$ cat src/rtl/csi2tx_dw_payload_fifo_if.sv
// csi2tx_dw_payload_fifo_if
//   Groups the converter-side payload strobe and the consumer-side
//   ready/valid handshake of the CSI-2 TX payload FIFO.
//   Converter side : dw_in, dw_vld_in, eol_in      (no back-pressure)
//   Consumer side  : pld_dw, pld_last, pld_vld, pld_rdy
//   Modports       : slave  - the FIFO itself
//                    master - the environment driving/consuming it
interface csi2tx_dw_payload_fifo_if;
  logic [31:0] dw_in;
  logic        dw_vld_in;
  logic        eol_in;
  logic [31:0] pld_dw;
  logic        pld_last;
  logic        pld_vld;
  logic        pld_rdy;

  modport slave (
    input  dw_in, dw_vld_in, eol_in, pld_rdy,
    output pld_dw, pld_last, pld_vld
  );

  modport master (
    output dw_in, dw_vld_in, eol_in, pld_rdy,
    input  pld_dw, pld_last, pld_vld
  );
endinterface

$ cat src/rtl/csi2tx_dw_payload_fifo.sv
// csi2tx_dw_payload_fifo
//   FWFT payload FIFO between the CSI-2 TX pixel-to-byte converters and the
//   lane distributor. Stores 32-bit words plus a last-of-line tag, counts the
//   bytes of each line and publishes the Word Count when the eol word arrives.
// Ports:
//   clk, rst  - rising-edge clock, asynchronous active-high reset
//   pld_if    - converter input strobe and consumer ready/valid (slave side)
//   flush     - synchronous clear of pointers, counters and flags
//   wc/wc_vld - byte count of the last completed line, one-cycle update pulse
//   fill/full - registered occupancy and full flag
//   ovf       - sticky flag: at least one word was dropped
module csi2tx_dw_payload_fifo #(
  parameter int DEPTH = 8,
  parameter int AW    = 3
) (
  input  logic                         clk,
  input  logic                         rst,
  csi2tx_dw_payload_fifo_if.slave      pld_if,
  input  logic                         flush,
  output logic [15:0]                  wc,
  output logic                         wc_vld,
  output logic [AW:0]                  fill,
  output logic                         full,
  output logic                         ovf
);

  localparam logic [AW:0]  DEPTH_C  = (AW+1)'(DEPTH);
  localparam logic [AW:0]  ONE_C    = {{AW{1'b0}}, 1'b1};
  localparam logic [15:0]  CNT_MAX  = 16'hFFFC;

  logic [32:0] mem_r [DEPTH];
  logic [AW:0] wr_ptr_r, rd_ptr_r;
  logic [AW:0] fill_r, fill_nxt_s;
  logic        full_r, ovf_r, wc_vld_r;
  logic [15:0] cnt_r, wc_r, cnt_sat_s;
  logic        empty_s, full_s, rd_s, wr_s;
  logic [32:0] head_s;

  // Pointer-derived status: equal pointers mean empty, MSB differing with
  // equal low bits means full.
  assign empty_s = (wr_ptr_r == rd_ptr_r);
  assign full_s  = (wr_ptr_r[AW] != rd_ptr_r[AW]) &&
                   (wr_ptr_r[AW-1:0] == rd_ptr_r[AW-1:0]);
  assign rd_s    = !empty_s && pld_if.pld_rdy;
  // A read in the same cycle frees the slot, so a full FIFO still accepts.
  assign wr_s    = pld_if.dw_vld_in && (!full_s || rd_s);
  assign head_s  = mem_r[rd_ptr_r[AW-1:0]];

  // Next occupancy and saturating byte count for the current cycle.
  always_comb begin
    fill_nxt_s = fill_r;
    case ({wr_s, rd_s})
      2'b10:   fill_nxt_s = fill_r + ONE_C;
      2'b01:   fill_nxt_s = fill_r - ONE_C;
      default: fill_nxt_s = fill_r;
    endcase
    if (cnt_r >= CNT_MAX) begin
      cnt_sat_s = CNT_MAX;
    end else begin
      cnt_sat_s = cnt_r + 16'd4;
    end
  end

  // FWFT head presentation; zeroed when empty so stale storage never leaks.
  always_comb begin
    if (empty_s) begin
      pld_if.pld_dw   = 32'd0;
      pld_if.pld_last = 1'b0;
    end else begin
      pld_if.pld_dw   = head_s[31:0];
      pld_if.pld_last = head_s[32];
    end
    pld_if.pld_vld = !empty_s;
  end

  // Payload storage; not reset, validity is carried by the pointers.
  always_ff @(posedge clk) begin
    if (wr_s && !flush) begin
      mem_r[wr_ptr_r[AW-1:0]] <= {pld_if.eol_in, pld_if.dw_in};
    end
  end

  // Pointers, flags, line byte counter and word-count publication.
  always_ff @(posedge clk or posedge rst) begin
    if (rst) begin
      wr_ptr_r <= '0;
      rd_ptr_r <= '0;
      fill_r   <= '0;
      full_r   <= 1'b0;
      ovf_r    <= 1'b0;
      cnt_r    <= 16'd0;
      wc_r     <= 16'd0;
      wc_vld_r <= 1'b0;
    end else if (flush) begin
      // wc deliberately survives a flush; the header builder may still need it.
      wr_ptr_r <= '0;
      rd_ptr_r <= '0;
      fill_r   <= '0;
      full_r   <= 1'b0;
      ovf_r    <= 1'b0;
      cnt_r    <= 16'd0;
      wc_vld_r <= 1'b0;
    end else begin
      if (wr_s) begin
        wr_ptr_r <= wr_ptr_r + ONE_C;
      end
      if (rd_s) begin
        rd_ptr_r <= rd_ptr_r + ONE_C;
      end
      fill_r <= fill_nxt_s;
      full_r <= (fill_nxt_s == DEPTH_C);
      if (pld_if.dw_vld_in && !wr_s) begin
        ovf_r <= 1'b1;
      end
      if (pld_if.dw_vld_in && pld_if.eol_in) begin
        // A dropped eol word contributes no bytes to the published count.
        wc_r     <= wr_s ? cnt_sat_s : cnt_r;
        cnt_r    <= 16'd0;
        wc_vld_r <= 1'b1;
      end else begin
        if (wr_s) begin
          cnt_r <= cnt_sat_s;
        end
        wc_vld_r <= 1'b0;
      end
    end
  end

  assign wc     = wc_r;
  assign wc_vld = wc_vld_r;
  assign fill   = fill_r;
  assign full   = full_r;
  assign ovf    = ovf_r;

endmodule
$ cat src/flat_wrapper.sv
// flat-port wrapper written by rule: the top's interface ports become plain ports
module csi2tx_dw_payload_fifo_flat 
#(
  parameter int DEPTH = 8,
  parameter int AW    = 3
)
  (clk, rst, flush, wc, wc_vld, fill, full, ovf, pld_if_dw_in, pld_if_dw_vld_in, pld_if_eol_in, pld_if_pld_rdy, pld_if_pld_dw, pld_if_pld_last, pld_if_pld_vld);
  csi2tx_dw_payload_fifo_if pld_if_i ();
  input  logic clk;
  input  logic rst;
  input  logic flush;
  output logic [15:0] wc;
  output logic wc_vld;
  output logic [AW:0] fill;
  output logic full;
  output logic ovf;
  input wire logic [$bits(pld_if_i.dw_in)-1:0] pld_if_dw_in;
  input wire logic [$bits(pld_if_i.dw_vld_in)-1:0] pld_if_dw_vld_in;
  input wire logic [$bits(pld_if_i.eol_in)-1:0] pld_if_eol_in;
  input wire logic [$bits(pld_if_i.pld_rdy)-1:0] pld_if_pld_rdy;
  output wire logic [$bits(pld_if_i.pld_dw)-1:0] pld_if_pld_dw;
  output wire logic [$bits(pld_if_i.pld_last)-1:0] pld_if_pld_last;
  output wire logic [$bits(pld_if_i.pld_vld)-1:0] pld_if_pld_vld;
  assign pld_if_i.dw_in = pld_if_dw_in;
  assign pld_if_i.dw_vld_in = pld_if_dw_vld_in;
  assign pld_if_i.eol_in = pld_if_eol_in;
  assign pld_if_i.pld_rdy = pld_if_pld_rdy;
  assign pld_if_pld_dw = pld_if_i.pld_dw;
  assign pld_if_pld_last = pld_if_i.pld_last;
  assign pld_if_pld_vld = pld_if_i.pld_vld;
  csi2tx_dw_payload_fifo #(.DEPTH(DEPTH), .AW(AW)) u_core (.clk(clk), .rst(rst), .pld_if(pld_if_i), .flush(flush), .wc(wc), .wc_vld(wc_vld), .fill(fill), .full(full), .ovf(ovf));
endmodule
$ cat config.mk
export PLATFORM = ihp-sg13g2
export DESIGN_NAME = csi2tx_dw_payload_fifo_flat
export DESIGN_NICKNAME = d
export VERILOG_FILES = /design/src/rtl/csi2tx_dw_payload_fifo_if.sv /design/src/rtl/csi2tx_dw_payload_fifo.sv /design/src/flat_wrapper.sv
export SDC_FILE = /design/constraint.sdc
export NUM_CORES = 1
export LEC_CHECK = 0
export ABC_AREA = 1
export BUFFER_PORTS_ARGS = -buffer_cell sg13g2_buf_4
export CAP_MARGIN = 30
export CORE_UTILIZATION = 60
export CTS_CLUSTER_DIAMETER = 50
export DETAILED_ROUTE_END_ITERATION = 6
export PLACE_DENSITY_LB_ADDON = 0.05
export REMOVE_ABC_BUFFERS = 1
export SLEW_MARGIN = 20
export SYNTH_ARGS = -nofsm -noshare
export SYNTH_HDL_FRONTEND = slang
export SYNTH_SLANG_ARGS = --single-unit
$ cat constraint.sdc
create_clock -name clk -period 1.9 [get_ports clk]
set_clock_uncertainty 0.05 [all_clocks]
set_input_delay 0.095 -clock clk [delete_from_list [all_inputs] [get_ports clk]]
set_output_delay 0.095 -clock clk [all_outputs]
set_load 0.05 [all_outputs]
Word level (Yosys, flattened, before mapping)
Memory sizes are Yosys's and may differ from the RTL's.
Cells that the tools add are included.
{"block": "totals", "reg_bits": 47, "ramBits": 264, "in_bits": 38, "output_inout_bits": 57, "mem_count": 1}
{"name": "u_core.mem_r", "words": 8, "width": 33, "rd": 1, "rd_ports_with_merged_regs": 0, "write_ports": 1, "line_no": "csi2tx_dw_payload_fifo.sv:31", "source": "logic [32:0] mem_r [DEPTH];"}
{"block": "op_classes", "addsub": 5, "n_lt_le_gt_ge": 1, "n_eq_ne": 6, "muxes": 19, "bitwise_logic": 1, "n_reduce_logical": 15}
{"cell": "16-bit 2-to-1 mux", "count": 4}
{"cell": "32-bit 2-to-1 mux", "count": 1}
{"cell": "4-bit 2-to-1 mux", "count": 5}
{"cell": "16-bit by 3-bit adder with 16-bit output (second input constant)", "count": 1}
{"cell": "16-bit >= comparator (second input constant)", "count": 1}
{"cell": "4-bit by 1-bit adder with 4-bit output (second input constant)", "count": 3}
{"cell": "1-bit 2-to-1 mux", "count": 8}
{"cell": "4-bit case mux with 2 select lines", "count": 1}
{"cell": "1-bit logical AND", "count": 6}
{"cell": "2-bit nonzero test", "count": 3}
{"cell": "4-bit == test", "count": 1}
{"cell": "4-bit == test (second input constant)", "count": 1}
{"cell": "1-bit zero test", "count": 4}
{"cell": "4-bit by 1-bit subtractor with 4-bit output (second input constant)", "count": 1}
{"cell": "3-bit == test", "count": 1}
{"cell": "2-bit by 1-bit == test with 1-bit output (second input constant)", "count": 1}
{"cell": "2-bit == test (second input constant)", "count": 1}
{"cell": "2-bit AND reduction", "count": 1}
{"cell": "1-bit logical OR", "count": 1}
{"cell": "1-bit != test", "count": 1}
{"cell": "1-bit NOT", "count": 1}

Logic depth before layout (Yosys ltp)
Gate-level depths: netlist of run 1.
{"block": "logic_depth", "ltp_word": 9, "mapped_depth": 16}

Least setup slack after synthesis of run 1
No wires, ideal clock.
{"block": "synth_timing", "path_type": "reg2out", "start": "register u_core.wr_ptr_r[2]", "end": "output pld_if_pld_dw[22]", "arrival_ns": 1.284, "required_ns": 1.755, "slack_ns": 0.471, "stages_incl_launch_ff": 9, "path_buffers": 3, "cell_sequence": "dfrbpq_1 -> buf_8 -> xor2_1 -> nor2_2 -> nand3_1 -> buf_4 -> buf_1 -> o21ai_1 -> a21oi_1"}
{"block": "synth_between", "elab_chain_len": 2}
{"element": "start, declared", "line_no": "csi2tx_dw_payload_fifo.sv:32", "source": "logic [AW:0] wr_ptr_r, rd_ptr_r;"}
{"element": "start signal, assigned", "line_no": "csi2tx_dw_payload_fifo.sv:105", "source": "wr_ptr_r <= wr_ptr_r + ONE_C;"}
{"element": "4-bit == test", "line_no": "csi2tx_dw_payload_fifo.sv:41", "source": "assign empty_s = (wr_ptr_r == rd_ptr_r);"}
{"element": "32-bit 2-to-1 mux", "line_no": "csi2tx_dw_payload_fifo.sv:66", "source": "if (empty_s) begin"}
{"element": "end, declared", "line_no": "flat_wrapper.sv:21", "source": "output wire logic [$bits(pld_if_i.pld_dw)-1:0] pld_if_pld_dw;"}
Every way passes these cells.

Worst setup path after layout of run 1
{"block": "layout_timing", "start": "register u_core.wr_ptr_r[2]", "end": "output pld_if_pld_dw[26]"}
Same word-level chain as after synthesis.

==> results by group, run 1 <==
Clock network
  – Root buffer cell: buf_8
  – Clk slew on worst S/H paths: 30 ps
  – Sink Count: 311
  – CTS H-tree depth: 3
  – Worst-skew pair later-pin latency: 320 ps
  – CTS tree: done
  – Clock buffer depth: 3
  – CTS Buf Count: 54

Pwr
  – Maximum vdd ir drop: 20100 uV
  – PwrDens: 555 nW/um^2
  – Pleak: 882 nW

Yosys
  – Area fraction in compound gates after synthesis: 19.6%
  – Ranking of synthesized cells by area: dfrbpq_1, o21ai_1, nand2_1
  – Post-Syn Area: 26900 um^2
  – Gate count of the mapped netlist: 1648
  – Synthesized flop and latch total: 311
  – Mux share of post-synthesis cell area: 2.22%
  – Distinct cells, synth: 31
  – Synth area leader: dfrbpq_1
  – Synth top area share: 56.6%
  – Combinational family with the most area after synthesis: compound AO/OA/AOI/OAI gates
  – XOR/XNOR Fraction of Synth Area: 0.431%
  – Simple-Gate Fraction of Synth Area: 13.3%
  – Sequential fraction of the synthesis area: 56.6%
  – Post-Syn Area per Cell: 16.3 um^2
  – Yosys warnings: 1

Layout
  – Fin util: 76.1%
  – Diodes inserted: 0
  – Area Growth Syn to Fin: 24.1%
  – Layout Cells excl Fill: 2181
  – Share of cells above drive strength 1: 12.0%
  – NumNets Final: 2192

Route
  – WL Metal3: 21400 um
  – Metal4 routed WL: 907 um
  – Number of routed nets with antenna violations: 0
  – Drt first-iter violations: 607
  – Drt drc: 0
  – Total wire length: 49500 um
  – WL Metal2: 27200 um
  – Vias: 12200
  – TritonRoute pass-1 iters: 5
  – Post-DR wirelength/cell: 22.7 um
  – Via/cell ratio: 5.60

Global route
  – First-pass GRT wire length: 78500 um
  – Initial antenna violation count: 0
  – Vias in the first global route: 12500
  – Congestion Overflow GR: 0
  – Global Route Usage Sum: 10.5%
  – Largest net degree at the start of global routing: 9

Placed design
  – Buffers on Ports: 94
  – Gpl congestion: 0.487
  – Dpl hpwl: 36300 um
  – Placed Cells incl. Taps: 2087

Die
  – Die height: 247 um
  – Tap cells: 0
  – Die footprint: 60900 um^2
  – Die width: 247 um
  – Starting Density: 61.3%
  – Core area: 43900 um^2
  – IO Count: 95
  – Rows: 55

Critical path
  – Crit path DAT: 1630 ps
  – Critical path cell sequence: xor2_1 > nor2_2 > nand3_1 > buf_4 > buf_2 > buf_2 > o21ai_1 > a21oi_1 > buf_4
  – Crit path launch type: flop
  – Critical Path Fanout Max: 7
  – Critical path class: flop to output pin
  – CP required: 1750 ps
  – CP max stage cell: dfrbpq_1
  – CP Capture Type: output pin
  – Critical Path Max Stage Delay: 250 ps

STA
  – Max Clk Rate: 0.563 GHz
  – RSZ-0062 raised after global routing: true
  – Hold Vio Cnt, Final: 0
  – Max-fanout violation count: 0
  – Number of slew-limit violations in the final report: 0
  – Final min period: 1780 ps
  – Fin Hold WS: 40.4 ps
  – Final setup violation count: 0
  – Fin crit share: 93.5%
  – Worst-margin pin slew: 274 ps
  – Slew HR: 89.1%

Job
  – Max capacitance violation total: 0

Worst hold path
  – Hold Crit Class: primary input to flop

Run status
  – Outcome: complete, no violations
## final cells by class
type                    count  area, um^2
repair buffers            304        3250
tie cells                 264        1920
clock inverters            20         129
flip-flops and latches    311       15200
clock buffers              63        2530
fillers                  1894       10500
inverters                 143         791
multi-input cells        1076        9570
## cell usage in the layout (no fill, tap or decap), types with 13 or more instances in the layout
cell type  Yosys  final
inv_1        140    151
tiehi          1    264
nor2_1        77     77
nand2_1      296    296
nand2b_1      37     37
dfrbpq_1     311    311
buf_2         17     42
nand2_2       13     13
a21oi_1      128    128
o21ai_1      410    410
buf_1         61    137
a22oi_1       33     33
buf_16         0     48
buf_4         21    115
mux2_1        33     33
buf_8         18     21
nor3_1        13     13
## report_power, final
part / internal, W / total, W / switching [W]
Combinational: 0.000773 / 0.00203 / 0.00126
Sequential: 0.00989 / 0.0102 / 0.000274
Clock: 0.00427 / 0.00635 / 0.00208
## synthesized netlist by cell type
master    count
buf_2        17
nand3_1       9
dfrbpq_1    311
nand2_1     296
nor2_1       77
inv_4         1
xnor2_1       5
buf_1        61
mux2_1       33
and2_1        1
o21ai_1     410
a21oi_2       1
nor4_2        1
a21oi_1     128
buf_4        21
tiehi         1
nand2b_1     37
xor2_1        3
a21o_1        2
inv_2         2
inv_1       140
nand4_1       2
nor4_1        3
nor3_2        2
nor3_1       13
buf_8        18
nor2_2        5
nand2b_2      1
nor2b_1       1
nand2_2      13
a22oi_1      33
## worst paths after layout
check	end	start	cells past startpoint	slack [ps]
worst max-delay path	pld_if_pld_dw[26]	u_core.wr_ptr_r[2]$_DFFE_PP0P_	9	120
worst min-delay path	u_core.mem_r[5][31]$_DFFE_PP_	pld_if_dw_in[31]	3	40
worst max register to register	u_core.mem_r[3][17]$_DFFE_PP_	u_core.wr_ptr_r[2]$_DFFE_PP0P_	11	130
worst min register to register	u_core.cnt_r[0]$_DFF_PP0_	u_core.cnt_r[0]$_DFF_PP0_	2	230
max in group asynchronous	u_core.cnt_r[0]$_DFF_PP0_	rst	5	890
min in group asynchronous	u_core.wc[2]$_DFFE_PP0P_	rst	3	370
## worst max-delay path: cells and delay by family, from the launching register on
family	cells	cell delay, ps
buf+inv	4	580
flops	1	250
xor+xnor	1	170
compound gates	2	190
simple gates	2	120
## flip-flops by register name, indices dropped and copies added, names as in the netlist
register and cells:
u_core.mem_r 264, u_core.cnt_r 16, u_core.wc 16, u_core.fill 4, u_core.rd_ptr_r 4, u_core.wr_ptr_r 4
u_core.full 1, u_core.ovf 1, u_core.wc_vld 1
## routing by layer
metal | up-vias | share of wire [%] | GRT usage [%]
Metal5 | - | 0 | 0
Metal4 | 0 | 1.8 | 0.0143
Metal3 | 201 | 43 | 16.6
Metal2 | 5511 | 55 | 26.5
Metal1 | 6507 | - | -
## cells by family (layout without fill, tap and decap cells)
kind of cell,count (synthesis),after routing
buf+inv,260,530
xor+xnor,8,8
simple gates,461,461
mux,33,33
compound gates,574,574
other cells,1,264
flops,311,311
## per-stage QoR
step                      cell area [um^2]  setup slack (ps)  total power [W]  setup TNS, ps
final                                33400               123           0.0185              0
after global routing                 33400             -31.2           0.0191           -116
after CTS                            33300              11.7           0.0185              0
after detailed placement             30600               163           0.0122              0
after global placement               30600               244           0.0121              0
after floorplan                      27500             -2120           0.0115        -336080
## what timing repair did
item / CTS / global route
endpoints found under the setup margin: 19 / 31
setup buffers: 0 / 7
pin swaps: 0 / 2
gates resized for setup: 7 / 13
endpoints found under the hold margin: 6 / 0
hold buffers: 4 / 0
Power figures use the tool's default switching activity.
==> inputs of run 2 (changes only) <==
--- a/config.mk
+++ b/config.mk
@@ -8,6 +8,7 @@
 export ABC_AREA = 1
 export BUFFER_PORTS_ARGS = -buffer_cell sg13g2_buf_4
 export CAP_MARGIN = 30
+export CORE_ASPECT_RATIO = 0.6
 export CORE_UTILIZATION = 60
 export CTS_CLUSTER_DIAMETER = 50
 export DETAILED_ROUTE_END_ITERATION = 6
==> run 2 against run 1 <==
Sequential share of layout area increased by 0.71 points; worst hold slack gained 13 ps; worst setup slack better by 25 ps; sequential power is essentially flat; critical endpoint is now u_core.mem_r[4][7]$_DFFE_PP_; highest routed layer unchanged.
==> results by group, run 2 (same netlist as run 1, synthesis figures left out) <==
STA
  – Worst-margin pin slew: 349 ps (+74.8 ps)
  – Hold Vio Cnt, Final: 0 (unchanged)
  – Slew HR: 86.1% (-3.0 points)
  – RSZ-0062 raised after global routing: false
  – Final setup violation count: 0 (unchanged)
  – Fin crit share: 92.2% (-1.3 points)
  – Max Clk Rate: 0.571 GHz (+1.4%)
  – Number of slew-limit violations in the final report: 0 (unchanged)
  – Final min period: 1750 ps (-25.1 ps)
  – Max-fanout violation count: 0 (unchanged)
  – Final setup TNS: 0 ps (unchanged)

Clock network
  – Clk slew on worst S/H paths: 30 ps (about the same)
  – CTS Buf Count: 48 (-11%)
  – CTS H-tree depth: 3 (unchanged)
  – Worst-skew pair later-pin latency: 310 ps (about the same)
  – Root buffer cell: buf_8
  – Clock buffer depth: 3 (unchanged)
  – CTS tree: done
  – Sink Count: 311 (unchanged)

Route
  – Drt drc: 0 (unchanged)
  – Drt first-iter violations: 638 (+5.1%)
  – Total wire length: 50500 um (+2.0%)
  – Post-DR wirelength/cell: 23.4 um (+3.3%)
  – Number of routed nets with antenna violations: 0 (unchanged)
  – Vias: 12300 (+0.75%)
  – TritonRoute pass-1 iters: 5 (unchanged)
  – Via/cell ratio: 5.72 (+2.1%)

Critical path
  – Crit Reg-Reg Endpoint: u_core.mem_r[4][7]$_DFFE_PP_
  – Critical path class: flop to flop
  – Crit path launch type: flop
  – Most used cell, CP: nor2_2
  – RR Startpoint: u_core.wr_ptr_r[2]$_DFFE_PP0P_
  – Reg2reg setup slack: 150 ps (+20 ps)
  – Setup crit end: u_core.mem_r[4][7]$_DFFE_PP_
  – CP Capture Type: flop
  – CP max stage cell: nand2_2
  – CP required: 2040 ps (+290 ps)
  – Critical Path Fanout Max: 8 (+1)
  – Critical Path Max Stage Delay: 270 ps (+20 ps)
  – FF-to-FF path depth: 12 (+1)
  – Crit path DAT: 1890 ps (+260 ps)
  – Critical path cell sequence: xor2_1 > nor2_2 > nand3_1 > nand2_2 > nor2_2 > inv_2 > nor2_2 > nand2_2 > buf_4 > buf_2 > nand2_1 > o21ai_1
  – Crit path from: u_core.wr_ptr_r[2]$_DFFE_PP0P_

Worst hold path
  – Hold Crit Class: primary input to flop

Pwr
  – Maximum vdd ir drop: 13600 uV (-32%)
  – Power, Total: 0.0175 W (-5.8%)
  – Pleak: 927 nW (+5.0%)
  – PwrDens: 531 nW/um^2 (-4.3%)

Die
  – Die width: 309 um (+25%)
  – Tap cells: 0 (unchanged)
  – IO Count: 95 (unchanged)
  – Starting Density: 60.7% (-0.67 points)
  – Die footprint: 61400 um^2 (+0.80%)
  – Die height: 199 um (-19%)
  – Rows: 43 (-22%)
  – Core area: 44400 um^2 (+1.1%)

Global route
  – Initial antenna violation count: 0 (unchanged)
  – Largest net degree at the start of global routing: 9 (unchanged)
  – First-pass GRT wire length: 80100 um (+1.9%)
  – Global Route Usage Sum: 10.7% (+0.15 points)
  – Vias in the first global route: 12600 (+0.96%)
  – Congestion Overflow GR: 0 (unchanged)

Job
  – Max capacitance violation total: 0 (unchanged)

Layout
  – NumNets Final: 2191 (-0.046%)
  – Area Growth Syn to Fin: 22.2%
  – Share of cells above drive strength 1: 11.8% (-0.22 points)
  – Diodes inserted: 0 (unchanged)
  – Number of flip-flops in the largest register: 264 (unchanged)
  – Most common cell after layout, fill and taps aside: o21ai_1
  – Commonest cells after routing, fill and taps aside: o21ai_1, dfrbpq_1, nand2_1

Run status
  – Outcome: complete, no violations

Placed design
  – Buffers on Ports: 94 (unchanged)
  – Dpl hpwl: 38000 um (+4.8%)
  – Gpl congestion: 0.473 (-3.0%)
==> run 2: cell count changes in the layout (fill, tap and decap cells not counted), sizes merged <==
cell / change
inv: -19
buf: -9
==> run 2: metrics by stage <==
stage          setup WS (ps)  cell area, um^2  util [%]  instances  hold slack (ps)
6_report                 148            32900      74.1       2153             53.7
5_1_grt                0.886            32900      74.1       2153             21.1
4_1_cts                 4.15            32800      74.0       2153             22.0
3_5_place_dp             195            30700      69.2       2097              194
3_3_place_gp             248            30700      69.2       2097              187
2_1_floorplan          -2120            27500         -       1794             97.7
==> run 2: worst max-delay path, delay by kind of cell (launching register included) <==
family / cells / cell delay [ps]
XOR/XNOR: 1 / 160
buffers and inverters: 3 / 350
AND/OR/NAND/NOR: 7 / 780
AO/OA/AOI/OAI: 1 / 40
flip-flops: 1 / 250
==> run 2: repair_timing <==
action,4_1_cts,5_1_grt
endpoints found under the hold margin,5,0
gates cloned,0,0
setup buffers,2,0
pin swaps,1,0
hold buffers,4,0
resized for setup,5,23
endpoints found under the setup margin,12,27
==> run 2: worst min path at each step <==
stage / end / slack [ps] / from / cells after the start
floorplan: u_core.ovf$_DFFE_PP0P_ / 100 / flush / 1
global placement: u_core.ovf$_DFFE_PP0P_ / 190 / flush / 2
detailed placement: u_core.fill[2]$_DFF_PP0_ / 190 / flush / 2
CTS: u_core.mem_r[7][30]$_DFFE_PP_ / 20 / pld_if_dw_in[30] / 3
global route: u_core.mem_r[4][6]$_DFFE_PP_ / 20 / pld_if_dw_in[6] / 3
finish: u_core.wc_vld$_DFF_PP0_ / 50 / pld_if_eol_in / 4
==> run 2: where the power goes <==
| group | internal, W | total, W | switching (W) |
|---|---|---|---|
| sequential | 0.00989 | 0.0102 | 0.000271 |
| combinational | 0.000789 | 0.00206 | 0.00127 |
| clock | 0.00340 | 0.00525 | 0.00185 |
==> run 2: layout make-up <==
| cell class | count | area [um^2] |
|---|---|---|
| Clock inverter | 1 | 5.44 |
| Sequential cell | 311 | 15200 |
| Fill cell | 1987 | 11500 |
| Inverter | 143 | 789 |
| Multi-Input combinational cell | 1076 | 9580 |
| Clock buffer | 49 | 2030 |
| Tie cell | 264 | 1920 |
| Timing Repair Buffer | 309 | 3360 |
==> run 2: layer usage <==
metal | wire (um) | vias up | share of wire (%) | global-route usage, %
Metal1 | - | 6463 | - | -
Metal2 | 25300 | 5620 | 50 | 24.3
Metal3 | 24000 | 228 | 47 | 18.8
Metal4 | 1240 | 0 | 2.4 | 0.0280
Metal5 | 0 | - | 0 | 0
